### src/rtl/io_uart_arbiter.sv
// io_uart_arbiter: two byte-write ports (A, B), each with its own small FIFO,
// merged onto a single valid/ready UART transmit interface by a round-robin
// arbiter. Bytes from one port leave in write order; writes to a full FIFO
// are dropped and flagged on a sticky overflow bit.
// DEPTH must be a power of two in 2..16 so pointers wrap naturally.

// Per-port byte FIFO: registered count, wrapping pointers, sticky overflow.
module io_uart_arbiter_fifo #(
  parameter int DEPTH = 4
) (
  input  logic       clk,
  input  logic       resetn,
  input  logic       i_push,
  input  logic [7:0] i_data,
  input  logic       i_pop,
  output logic [7:0] o_head,
  output logic       o_empty,
  output logic       o_full,
  output logic       o_ovf
);
  localparam int PTR_W = $clog2(DEPTH);
  localparam int CNT_W = PTR_W + 1;
  localparam logic [CNT_W-1:0] FULL_CNT = CNT_W'(DEPTH);

  logic [7:0]       r_mem [DEPTH];
  logic [PTR_W-1:0] r_wr_ptr;
  logic [PTR_W-1:0] r_rd_ptr;
  logic [CNT_W-1:0] r_count;
  logic             r_ovf;

  logic w_full;
  logic w_empty;
  logic w_wr_en;
  logic w_rd_en;

  // Full is judged on the registered count only, so a pop on the same edge
  // never makes room for a push, and busy has no path from the write strobe.
  assign w_full  = (r_count == FULL_CNT);
  assign w_empty = (r_count == '0);
  assign w_wr_en = i_push && !w_full;
  assign w_rd_en = i_pop && !w_empty;

  assign o_head  = r_mem[r_rd_ptr];
  assign o_empty = w_empty;
  assign o_full  = w_full;
  assign o_ovf   = r_ovf;

  // Storage write.
  // NOTE: the data array has no reset; only pointers and count define which
  // entries are valid, and leaving the array unreset lets it map to RAM.
  always_ff @(posedge clk) begin
    if (w_wr_en) begin
      r_mem[r_wr_ptr] <= i_data;
    end
  end

  // Pointer, occupancy and sticky-overflow bookkeeping.
  // NOTE: sequential state uses non-blocking assignments so every register
  // samples pre-edge values regardless of statement order.
  always_ff @(posedge clk or negedge resetn) begin
    if (!resetn) begin
      r_wr_ptr <= '0;
      r_rd_ptr <= '0;
      r_count  <= '0;
      r_ovf    <= 1'b0;
    end else begin
      if (w_wr_en) begin
        r_wr_ptr <= r_wr_ptr + PTR_W'(1);
      end
      if (w_rd_en) begin
        r_rd_ptr <= r_rd_ptr + PTR_W'(1);
      end
      case ({w_wr_en, w_rd_en})
        2'b10:   r_count <= r_count + CNT_W'(1);
        2'b01:   r_count <= r_count - CNT_W'(1);
        default: r_count <= r_count;
      endcase
      if (i_push && w_full) begin
        r_ovf <= 1'b1;
      end
    end
  end
endmodule

// Top level: two FIFOs, IDLE/SEND arbiter FSM and the UART output register.
module io_uart_arbiter #(
  parameter int DEPTH = 4
) (
  input  logic       clk,
  input  logic       resetn,
  input  logic       a_valid,
  input  logic [7:0] a_data,
  output logic       a_busy,
  output logic       a_ovf,
  input  logic       b_valid,
  input  logic [7:0] b_data,
  output logic       b_busy,
  output logic       b_ovf,
  output logic       uart_valid,
  output logic [7:0] uart_data,
  input  logic       uart_ready,
  output logic       uart_src
);
  typedef enum logic {
    ST_IDLE = 1'b0,
    ST_SEND = 1'b1
  } state_t;

  state_t     r_state;
  state_t     w_state_nxt;

  logic       r_uart_valid;
  logic [7:0] r_uart_data;
  logic       r_uart_src;
  logic       r_last_b;   // 1 = port B received the most recent grant

  logic [7:0] w_a_head;
  logic [7:0] w_b_head;
  logic       w_a_empty;
  logic       w_b_empty;
  logic       w_pop_a;
  logic       w_pop_b;
  logic       w_load;
  logic       w_release;
  logic       w_sel_b;

  io_uart_arbiter_fifo #(.DEPTH(DEPTH)) u_fifo_a (
    .clk     (clk),
    .resetn  (resetn),
    .i_push  (a_valid),
    .i_data  (a_data),
    .i_pop   (w_pop_a),
    .o_head  (w_a_head),
    .o_empty (w_a_empty),
    .o_full  (a_busy),
    .o_ovf   (a_ovf)
  );

  io_uart_arbiter_fifo #(.DEPTH(DEPTH)) u_fifo_b (
    .clk     (clk),
    .resetn  (resetn),
    .i_push  (b_valid),
    .i_data  (b_data),
    .i_pop   (w_pop_b),
    .o_head  (w_b_head),
    .o_empty (w_b_empty),
    .o_full  (b_busy),
    .o_ovf   (b_ovf)
  );

  // Arbiter state register.
  always_ff @(posedge clk or negedge resetn) begin
    if (!resetn) begin
      r_state <= ST_IDLE;
    end else begin
      r_state <= w_state_nxt;
    end
  end

  // Next-state, grant selection and pop/load strobes.
  // NOTE: every signal written here gets a default first, so no path through
  // the case can leave one unassigned and infer a latch.
  always_comb begin
    w_state_nxt = r_state;
    w_pop_a     = 1'b0;
    w_pop_b     = 1'b0;
    w_load      = 1'b0;
    w_release   = 1'b0;
    w_sel_b     = 1'b0;
    case (r_state)
      ST_IDLE: begin
        if (!w_a_empty || !w_b_empty) begin
          w_load = 1'b1;
          if (w_a_empty) begin
            w_sel_b = 1'b1;
          end else if (w_b_empty) begin
            w_sel_b = 1'b0;
          end else begin
            // Both waiting: grant the port that did not win last time.
            w_sel_b = !r_last_b;
          end
          w_pop_a     = !w_sel_b;
          w_pop_b     = w_sel_b;
          w_state_nxt = ST_SEND;
        end
      end
      ST_SEND: begin
        if (uart_ready) begin
          w_release   = 1'b1;
          w_state_nxt = ST_IDLE;
        end
      end
      default: begin
        w_state_nxt = ST_IDLE;
      end
    endcase
  end

  // Output register and last-grant tracking; the offer holds until accepted.
  always_ff @(posedge clk or negedge resetn) begin
    if (!resetn) begin
      r_uart_valid <= 1'b0;
      r_uart_data  <= 8'h00;
      r_uart_src   <= 1'b0;
      r_last_b     <= 1'b1;
    end else if (w_load) begin
      r_uart_valid <= 1'b1;
      r_uart_data  <= w_sel_b ? w_b_head : w_a_head;
      r_uart_src   <= w_sel_b;
      r_last_b     <= w_sel_b;
    end else if (w_release) begin
      r_uart_valid <= 1'b0;
    end
  end

  assign uart_valid = r_uart_valid;
  assign uart_data  = r_uart_data;
  assign uart_src   = r_uart_src;
endmodule

### config.mk
export PLATFORM = asap7
export DESIGN_NAME = io_uart_arbiter
export DESIGN_NICKNAME = d
export VERILOG_FILES = /design/src/rtl/io_uart_arbiter.sv
export SDC_FILE = /design/constraint.sdc
export NUM_CORES = 1
export LEC_CHECK = 0
export BUFFER_PORTS_ARGS = -buffer_cell BUFx3_ASAP7_75t_R
export CORE_MARGIN = 1
export CORE_UTILIZATION = 41
export CORNER = BC
export CTS_BUF_LIST = BUFx16f_ASAP7_75t_R
export CTS_CLUSTER_DIAMETER = 5
export CTS_CLUSTER_SIZE = 40
export DETAILED_ROUTE_END_ITERATION = 7
export GPL_ROUTABILITY_DRIVEN = 0
export SETUP_SLACK_MARGIN = 2.0
export SLEW_MARGIN = 30
export SYNTH_ARGS = -nofsm -noshare
export SYNTH_HDL_FRONTEND = slang
export SYNTH_SLANG_ARGS = --single-unit
### constraint.sdc
# times in ps, capacitances in fF
create_clock -name clk -period 245 [get_ports clk]
set_input_delay 12.25 -clock clk [delete_from_list [all_inputs] [get_ports clk]]
set_output_delay 12.25 -clock clk [all_outputs]
set_load 1 [all_outputs]
==> results of run 1 <==
synth_stat cells:
master       instances
AO21x1              78
DFFHQNx1            64
NOR2x1              56
INVx1               55
NAND2x1             32
OA211x2             30
DFFASRHQNx1         28
AND4x1              15
OR3x1               14
BUFx2               13
BUFx3               13
AOI21x1             12
XNOR2x2             11
AND3x1               9
OA21x2               9
AND2x2               4
AO221x1              4
BUFx6f               4
OAI21x1              3
XOR2x2               2
AND3x2               1
AOI211x1             1
NAND2x2              1
NAND3x2              1
OR4x1                1
TIEHIx1              1
report_power, final:
| group | total, W | switching [W] | internal [W] |
|---|---|---|---|
| combinational | 0.00143 | 0.000659 | 0.000771 |
| clock | 0.000562 | 0.000221 | 0.000341 |
| sequential | 0.00131 | 0.000234 | 0.00108 |
stage by stage:
step           total power (W)  utilization [%]  cell area, um^2
3_5_place_dp           0.00275             45.5             68.1
6_report               0.00330             48.9             73.1
4_1_cts                0.00332             48.9             73.1
5_1_grt                0.00342             48.9             73.1
3_3_place_gp           0.00274             45.5             68.1
2_1_floorplan          0.00257                -             63.6
registers in the layout, indices dropped and copies added, names as in the netlist, 2 cells and up:
name               flops
u_fifo_a.r_count       3
uart_data              8
u_fifo_b.r_count       3
u_fifo_a.r_rd_ptr      2
u_fifo_b.r_wr_ptr      2
u_fifo_a.r_wr_ptr      2
u_fifo_a.r_mem        32
u_fifo_b.r_rd_ptr      2
u_fifo_b.r_mem        32
area by class of cell:
type / count / area [um^2]
Clock inverter: 7 / 0.365
Clock buffer: 9 / 2.89
Multi-Input combinational cell: 284 / 28.1
Tap cell: 90 / 2.62
Fill cell: 773 / 76.5
Tie cell: 28 / 1.22
Sequential cell: 92 / 29.3
Inverter: 55 / 2.41
Timing Repair Buffer: 74 / 6.24
layout by cell type, fill, tap and decap left out, drive strengths merged:
cell type / instances
AOI21: 12
NOR2: 56
OR3: 14
AO221: 4
OR4: 1
XOR2: 2
NAND3: 1
OAI21: 3
INV: 62
AO21: 78
DFFASRHQN: 28
OA211: 30
TIEHI: 28
OA21: 9
AND2: 4
AOI211: 1
DFFHQN: 64
NAND2: 33
AND4: 15
XNOR2: 11
AND3: 10
BUF: 83
how the worst max path moves through the flow:
stage,slack [ps],start,end,cells after the start
floorplan,46,u_fifo_a.r_count[2]$_DFFE_PN0P_,u_fifo_a.r_count[2]$_DFFE_PN0P_,6
global placement,36,u_fifo_b.r_count[1]$_DFFE_PN0P_,u_fifo_a.r_count[2]$_DFFE_PN0P_,5
detailed placement,33,u_fifo_b.r_count[1]$_DFFE_PN0P_,u_fifo_a.r_count[2]$_DFFE_PN0P_,5
CTS,31,u_fifo_b.r_count[1]$_DFFE_PN0P_,u_fifo_a.r_count[2]$_DFFE_PN0P_,5
global route,24,u_fifo_b.r_count[1]$_DFFE_PN0P_,u_fifo_a.r_count[2]$_DFFE_PN0P_,5
finish,30,u_fifo_b.r_count[1]$_DFFE_PN0P_,u_fifo_a.r_count[2]$_DFFE_PN0P_,5
kinds of logic (layout without fill, tap and decap cells):
logic type,count (synthesis),after routing,share of synthesized area (%)
AO/OA/AOI/OAI,137,137,22.0
buffers and inverters,85,145,8.12
AND/OR/NAND/NOR,134,134,19.6
other,1,28,0.0700
flip-flops,92,92,46.9
XOR/XNOR,13,13,3.34
tightest hold or removal path, stage by stage:
cell and delay, ps:
BUFx2 10, BUFx3 13, AO21x1 15
repair_timing:
item | in CTS | in global routing
endpoints found under the setup margin | 0 | 0
hold buffers | 24 | 0
setup buffers | 0 | 0
endpoints found under the hold margin | 94 | 0
metal layers:
metal,vias up,part of all wire [%]
M5,0,3.5
M1,1671,-
M4,31,5.3
M6,0,0
M3,108,47
M2,2244,44
M7,-,0
==> impl_metrics.env, run 1 <==
export IMPL_first_global_vias=3774
export IMPL_power_ir_vdd_worst_uv=8760
export IMPL_route_m3_wl_um=520
export IMPL_grtUsagem3_pct=12.9
export IMPL_post_synth_num_cell_types=26
export IMPL_grt_use_m4_pct=1.66
export IMPL_top_usage_layer="M2"
export IMPL_chipWidth_um=14.3
export IMPL_synthesis_area_um2=62.5
export IMPL_grt_use_m2_pct=16.0
export IMPL_r2r_cells=5
export IMPL_start_util_pct=41.8
export IMPL_final_max_slew_violation_count=0
export IMPL_hold_slack_ps=2.15
export IMPL_timing_slew_headroom_pct=68.0
export IMPL_core_um2=150
export IMPL_grt_ovfl_total=0
export IMPL_yosysTopAreaCell="DFFHQNx1"
export IMPL_worstHoldEndpoint="u_fifo_a.r_mem[0][6]$_DFFE_PP_"
export IMPL_postSynthRegisterBits=92
export IMPL_finClkSkew_ps=2.71
export IMPL_final_worst_path_cycle_share_pct=87.6
export IMPL_max_cap_violations=0
export IMPL_detailed_routing_iterations_pass_1=3
export IMPL_detail_route_vias_per_cell=6.34
export IMPL_detailroute_via_count=4054
export IMPL_clkTransAtPathRegs_ps=9
export IMPL_cts_buffers=9
export IMPL_cp_top_family="flip-flops"
export IMPL_biggest_cell_delay_along_the_critical_path_ps=65
export IMPL_clock_tree_root_cell="BUFx16f"
export IMPL_regToRegStartpoint="u_fifo_b.r_count[1]$_DFFE_PN0P_"
export IMPL_drt_wl_total_um=1100
export IMPL_area_share_of_the_largest_cell_type_after_synthesis_pct=29.9
export IMPL_rsz_0062_raised_after_global_routing="false"
export IMPL_share_of_final_layout_standard_cells_stronger_than_drive_strength_1_pct=26.4
export IMPL_floorplan_io_pins=35
export IMPL_maximum_number_of_pins_on_one_net_before_global_route_repair=35
export IMPL_r2r_slack_ps=30
export IMPL_layout_setup_ws_ps=30.4
export IMPL_antenna_diode_count=0
export IMPL_layout_cells_non_filler=639
export IMPL_place_hpwl_um=780
export IMPL_cpMaxStageDelayCell="DFFASRHQNx1"
export IMPL_preCtsSetupSlack_ps=33.0
export IMPL_num_rows=45
export IMPL_timing_hold_worst_class="in2reg"
export IMPL_crit_path_kind="reg2reg"
export IMPL_die_area_um2=206
export IMPL_startpoint_type="register"
export IMPL_setup_viol=0
export IMPL_max_freq_ghz=4.66
export IMPL_hold_path_startpoint="a_data[6]"
export IMPL_synth_cells=462
export IMPL_critical_path_peak_fanout=6
export IMPL_ant_nets=0
export IMPL_post_cts_resize_count=0
export IMPL_ys_seq_area_share_pct=46.9
export IMPL_drc_errors=0
export IMPL_outcome="complete, no violations"
export IMPL_crit_path_cell_trace="NAND3x2 -> AOI211x1 -> OR4x1 -> OA21x2 -> XOR2x2"
export IMPL_clock_sinks=92
export IMPL_placedCellCount=599
export IMPL_cts_tree="done"
export IMPL_placement_io_buffers=34
export IMPL_groute_usage_overall_pct=6.82
export IMPL_post_synth_main_area_contributors="DFFHQNx1, DFFASRHQNx1, AO21x1"
export IMPL_layout_min_cycle_time_ps=215
export IMPL_max_buffers_root_to_sink=2
export IMPL_worst_slew_pin_transition_ps=102
export IMPL_grt_pass1_wl_um=1810
export IMPL_htreeDepth=3
export IMPL_wl_m2_um=482
export IMPL_die_height_um=14.3
export IMPL_critPathCaptureType="register"
export IMPL_reg2reg_to="u_fifo_a.r_count[2]$_DFFE_PN0P_"
export IMPL_wire_per_inst_um=1.72
export IMPL_hold_violations=0
export IMPL_power_per_cell_area_nw_per_um2=45200
export IMPL_fin_nets=565
export IMPL_min_path_cells=3
export IMPL_cp_required_ps=267
export IMPL_yosysWarningCount=1
export IMPL_detailedRoute_firstIterationViolations=139
export IMPL_arrival_ps=237
export IMPL_finalSetupTns_ps=0
export IMPL_synthesis_area_per_instance_um2=0.135
export IMPL_areaGrowthSynthToFinish_pct=17.0
export IMPL_clock_latency_ps=38
export IMPL_dr_wl_m4_um=58
export IMPL_static_leakage_power_nw=41.0
export IMPL_cp_buf_inv_count=0
Note: power is estimated with default switching activity, not from simulation.
==> inputs of run 2 (changes only) <==
Settings changed: CORE_UTILIZATION 41 to 60, PLACE_DENSITY set to 0.81.
==> run 2 against run 1 <==
  * Setup slack got worse by 0.27 ps
  * Largest power group unchanged
  * Maximum frequency fell by 0.12%
  * Clock skew rose by 0.55 ps
  * Critical path depth did not move
  * Largest cell class unchanged
  * Cell count fell by 3.1%
  * Clock power barely moved
  * Combinational power barely moved
==> impl_metrics.env, run 2 (synthesis results as in run 1) <==
export IMPL_outcome="complete, no violations"
export IMPL_final_worst_path_cycle_share_pct=87.7
export IMPL_layout_cells_non_filler=619
export IMPL_critical_path_peak_fanout=6
export IMPL_cpMaxStageDelayCell="DFFASRHQNx1"
export IMPL_detail_route_vias_per_cell=6.60
export IMPL_ant_nets=0
export IMPL_place_hpwl_um=725
export IMPL_hold_violations=0
export IMPL_grt_use_m2_pct=21.2
export IMPL_layout_common_cells="AO21x1, DFFHQNx1, INVx1"
export IMPL_first_global_vias=3765
export IMPL_multi_input_area_um2=28.1
export IMPL_clock_tree_root_cell="BUFx16f"
export IMPL_grtUsagem3_pct=17.0
export IMPL_core_um2=101
export IMPL_cts_buffers=9
export IMPL_critPathCaptureType="register"
export IMPL_setup_viol=0
export IMPL_share_of_final_layout_standard_cells_stronger_than_drive_strength_1_pct=25.7
export IMPL_grt_ovfl_total=0
export IMPL_layout_min_cycle_time_ps=215
export IMPL_drt_wl_total_um=1050
export IMPL_clock_latency_ps=38
export IMPL_detailed_routing_iterations_pass_1=4
export IMPL_drc_errors=0
export IMPL_clock_sinks=92
export IMPL_grt_use_m4_pct=2.17
export IMPL_timing_hold_worst_class="in2reg"
export IMPL_wl_m2_um=410
export IMPL_antenna_diode_count=0
export IMPL_dr_wl_m4_um=102
export IMPL_p_switching_w=0.00112
export IMPL_groute_usage_overall_pct=8.82
export IMPL_preCtsSetupSlack_ps=33.2
export IMPL_layout_setup_ws_ps=30.1
export IMPL_power_frac_clock_pct=17.0
export IMPL_worst_slew_pin_transition_ps=93.5
export IMPL_seqCellArea_um2=29.3
export IMPL_maximum_number_of_pins_on_one_net_before_global_route_repair=35
export IMPL_clkTransAtPathRegs_ps=11
export IMPL_detailroute_via_count=4087
export IMPL_wire_per_inst_um=1.69
export IMPL_final_max_slew_violation_count=0
export IMPL_finalInstanceArea_um2=72.3
export IMPL_crit_path_cell_trace="NAND3x2 -> AOI211x1 -> OR4x1 -> OA21x2 -> XOR2x2"
export IMPL_top_usage_layer="M2"
export IMPL_route_m3_wl_um=504
export IMPL_crit_path_kind="reg2reg"
export IMPL_finClkSkew_ps=3.26
export IMPL_power_ir_vdd_worst_uv=17200
export IMPL_htreeDepth=3
export IMPL_max_freq_ghz=4.65
export IMPL_max_buffers_root_to_sink=2
export IMPL_areaGrowthSynthToFinish_pct=15.8
export IMPL_power_per_cell_area_nw_per_um2=45600
export IMPL_detailedRoute_firstIterationViolations=100
export IMPL_biggest_cell_delay_along_the_critical_path_ps=66
export IMPL_static_leakage_power_nw=40.8
export IMPL_max_cap_violations=0
export IMPL_placedCellCount=579
export IMPL_power_frac_seq_pct=40.0
export IMPL_p_comb_share_pct=43.0
export IMPL_rsz_0062_raised_after_global_routing="false"
export IMPL_arrival_ps=237
export IMPL_chipWidth_um=12.2
export IMPL_finalSetupTns_ps=0
export IMPL_fin_nets=561
export IMPL_finalCoreUtilization_pct=71.3
export IMPL_startpoint_type="register"
export IMPL_timing_slew_headroom_pct=70.8
export IMPL_floorplan_io_pins=35
export IMPL_placement_io_buffers=34
export IMPL_cts_tree="done"
export IMPL_power_internal_w=0.00218
export IMPL_die_height_um=12.2
export IMPL_die_area_um2=149
export IMPL_nFillCells=513
export IMPL_cp_required_ps=267
export IMPL_start_util_pct=61.6
export IMPL_grt_pass1_wl_um=1720
export IMPL_num_rows=37
export IMPL_dpl_instance_area_um2=67.3
export IMPL_mostFrequentLayoutCell="AO21x1"
export IMPL_p_sw_share_pct=33.8
## run 2: what timing repair did
action	CTS	global route
gates resized for setup	0	0
setup buffers	0	0
hold endpoints to repair	87	0
hold buffers	24	0
## run 2: area by class of cell
| class | count | share of cell area, % |
|---|---|---|
| sequential | 92 | 40.5 |
| multi-input combinational | 284 | 38.8 |
| timing repair buffer | 70 | 8.23 |
| clock buffer | 9 | 3.99 |
| inverter | 55 | 3.33 |
| tap | 74 | 2.98 |
| tie | 28 | 1.69 |
| clock inverter | 7 | 0.484 |
## run 2: stage by stage
step / hold slack, ps / total power, W
6_report: 1.17 / 0.00329
5_1_grt: 1.05 / 0.00340
4_1_cts: 0.588 / 0.00330
3_5_place_dp: 19.9 / 0.00273
3_3_place_gp: 19.2 / 0.00271
2_1_floorplan: -13.5 / 0.00257
## run 2: path summary, 6_finish.rpt
kind	startpoint	endpoint	slack, ps	cells past startpoint
worst max-delay path	u_fifo_b.r_count[1]$_DFFE_PN0P_	u_fifo_a.r_count[2]$_DFFE_PN0P_	30	5
worst min-delay path	a_data[0]	u_fifo_a.r_mem[1][0]$_DFFE_PP_	1	3
worst max register to register	u_fifo_b.r_count[1]$_DFFE_PN0P_	u_fifo_a.r_count[2]$_DFFE_PN0P_	30	5
worst min register to register	uart_valid$_DFFE_PN0P_	uart_valid$_DFFE_PN0P_	38	1
max in group asynchronous	resetn	uart_data[6]$_DFFE_PN0P_	190	5
min in group asynchronous	resetn	r_last_b$_DFFE_PN1P_	15	5
## run 2: power groups by stage
stage               Clock, W  Sequential (W)  Combinational, W
floorplan                  0         0.00128           0.00129
global placement           0         0.00132           0.00139
detailed placement         0         0.00133           0.00140
CTS                 0.000562         0.00132           0.00142
global route        0.000579         0.00133           0.00149
finish              0.000561         0.00132           0.00142
## run 2: worst max-delay path: cells and delay by family, from the launching register on
kind	cells	cell delay [ps]
simple gates	2	61
flops	1	66
xor+xnor	1	23
compound gates	2	49
## run 2: metal layers
layer / vias up / part of all wire, %
M7: - / 0
M6: 0 / 0.19
M5: 3 / 2.7
M4: 28 / 9.7
M3: 229 / 48
M2: 2164 / 39
M1: 1663 / -
==> inputs of run 3 (changes only) <==
Settings changed: CORE_ASPECT_RATIO set to 0.8.
==> run 3 against run 2 <==
  * Setup slack worse by 5.8 ps
  * Sequential power hardly changed
  * Sequential share of layout area is 0.23 points higher
  * Clock skew is 1.1 ps higher
  * Critical endpoint unchanged
==> impl_metrics.env, run 3 (synthesis results as in run 1) <==
export IMPL_critical_path_peak_fanout=6
export IMPL_clock_tree_root_cell="BUFx16f"
export IMPL_static_leakage_power_nw=40.6
export IMPL_max_freq_ghz=4.53
export IMPL_hold_violations=0
export IMPL_post_cts_resize_count=0
export IMPL_detailedRoute_firstIterationViolations=105
export IMPL_antenna_diode_count=0
export IMPL_crit_path_kind="reg2reg"
export IMPL_timing_slew_headroom_pct=71.0
export IMPL_core_um2=101
export IMPL_layout_cells_non_filler=611
export IMPL_layout_common_cells="AO21x1, DFFHQNx1, INVx1"
export IMPL_mostFrequentLayoutCell="AO21x1"
export IMPL_worst_slew_pin_transition_ps=92.8
export IMPL_place_hpwl_um=760
export IMPL_first_global_vias=3862
export IMPL_wire_per_inst_um=1.74
export IMPL_detailed_routing_iterations_pass_1=4
export IMPL_die_area_um2=149
export IMPL_drc_errors=0
export IMPL_finalInstanceArea_um2=71.9
export IMPL_drt_wl_total_um=1070
export IMPL_arrival_ps=245
export IMPL_max_cap_violations=0
export IMPL_share_of_final_layout_standard_cells_stronger_than_drive_strength_1_pct=25.5
export IMPL_setup_viol=0
export IMPL_total_power_w=0.00330
export IMPL_htreeDepth=3
export IMPL_grt_ovfl_total=0
export IMPL_outcome="complete, no violations"
export IMPL_placedCellCount=572
export IMPL_num_rows=33
export IMPL_dpl_instance_area_um2=67.0
export IMPL_startpoint_type="register"
export IMPL_placement_io_buffers=34
export IMPL_finClkSkew_ps=4.38
export IMPL_die_height_um=11.1
export IMPL_critPathCaptureType="register"
export IMPL_cp_required_ps=269
export IMPL_areaGrowthSynthToFinish_pct=15.1
export IMPL_clock_latency_ps=38
export IMPL_grt_use_m4_pct=2.86
export IMPL_final_worst_path_cycle_share_pct=90.1
export IMPL_floorplan_io_pins=35
export IMPL_groute_usage_overall_pct=9.09
export IMPL_detail_route_vias_per_cell=6.92
export IMPL_detailroute_via_count=4228
export IMPL_rsz_0062_raised_after_global_routing="false"
export IMPL_top_usage_layer="M2"
export IMPL_power_per_cell_area_nw_per_um2=45800
export IMPL_layout_min_cycle_time_ps=221
export IMPL_clkTransAtPathRegs_ps=9
export IMPL_final_max_slew_violation_count=0
export IMPL_grtUsagem3_pct=17.8
export IMPL_grt_pass1_wl_um=1760
export IMPL_clock_sinks=92
export IMPL_cts_buffers=9
export IMPL_start_util_pct=61.8
export IMPL_chipWidth_um=13.4
export IMPL_max_buffers_root_to_sink=2
export IMPL_ant_nets=0
export IMPL_power_ir_vdd_worst_uv=11300
export IMPL_finalSetupTns_ps=0
export IMPL_nFillCells=510
export IMPL_hold_slack_ps=0.476
export IMPL_cts_tree="done"
export IMPL_grt_use_m2_pct=21.5
export IMPL_maximum_number_of_pins_on_one_net_before_global_route_repair=35
export IMPL_fin_nets=561
export IMPL_timing_hold_worst_class="in2async"
==> run 3: cell count changes in the layout (fill, tap and decap cells not counted) <==
| cell | delta |
|---|---|
| BUFx2 | -1 |
| BUFx3 | +4 |
| BUFx6f | -3 |
| INVx1 | +1 |
| INVx2 | -1 |
==> run 3: repair_timing <==
item                      4_1_cts  5_1_grt
setup buffers                   0        0
hold buffers                   23        0
hold endpoints to repair       83        0
==> run 3: metrics by stage <==
stage	util [%]	setup slack, ps
3_3_place_gp	66.3	27.9
2_1_floorplan	-	46.3
3_5_place_dp	66.3	23.9
6_report	71.2	24.4
4_1_cts	71.2	22.1
5_1_grt	71.2	13.8
==> run 3: path summary, 6_finish.rpt <==
kind | startpoint | to | slack, ps | depth (start not counted)
max | u_fifo_b.r_count[1]$_DFFE_PN0P_ | u_fifo_a.r_count[2]$_DFFE_PN0P_ | 24 | 5
min | resetn | r_last_b$_DFFE_PN1P_ | 0.5 | 4
max reg2reg | u_fifo_b.r_count[1]$_DFFE_PN0P_ | u_fifo_a.r_count[2]$_DFFE_PN0P_ | 24 | 5
min reg2reg | uart_data[7]$_DFFE_PN0P_ | uart_data[7]$_DFFE_PN0P_ | 40 | 1
max in group asynchronous | resetn | u_fifo_a.r_wr_ptr[0]$_DFFE_PN0P_ | 185 | 5
min in group clk | b_data[5] | u_fifo_b.r_mem[1][5]$_DFFE_PP_ | 1 | 3
==> run 3: critical path, cell delays in order, from the launching register on <==
cell and delay, ps:
DFFASRHQNx1 65, NAND3x2 30, AOI211x1 41, OR4x1 34, OA21x2 14, XOR2x2 23
==> run 3: area by class of cell <==
class	count	area, um^2	area share (%)
clock buffers	9	2.89	4.01
tie cells	28	1.22	1.70
inverters	55	2.41	3.35
multi-input cells	284	28.1	39.0
clock inverters	7	0.335	0.466
well taps	66	1.92	2.68
flip-flops and latches	92	29.3	40.7
repair buffers	70	5.79	8.05
==> run 3: per-layer routing <==
metal	part of all wire [%]	wire length (um)
M7	0	0
M6	0	0
M5	2.3	24
M4	9.1	97
M3	48	513
M2	40	430
==> run 3: report_power, final <==
| part | leakage, nW | switching [W] | total (W) | internal, W |
|---|---|---|---|---|
| combinational | 24.2 | 0.000659 | 0.00142 | 0.000759 |
| sequential | 13.3 | 0.000239 | 0.00132 | 0.00108 |
| clock | 3.08 | 0.000220 | 0.000560 | 0.000340 |
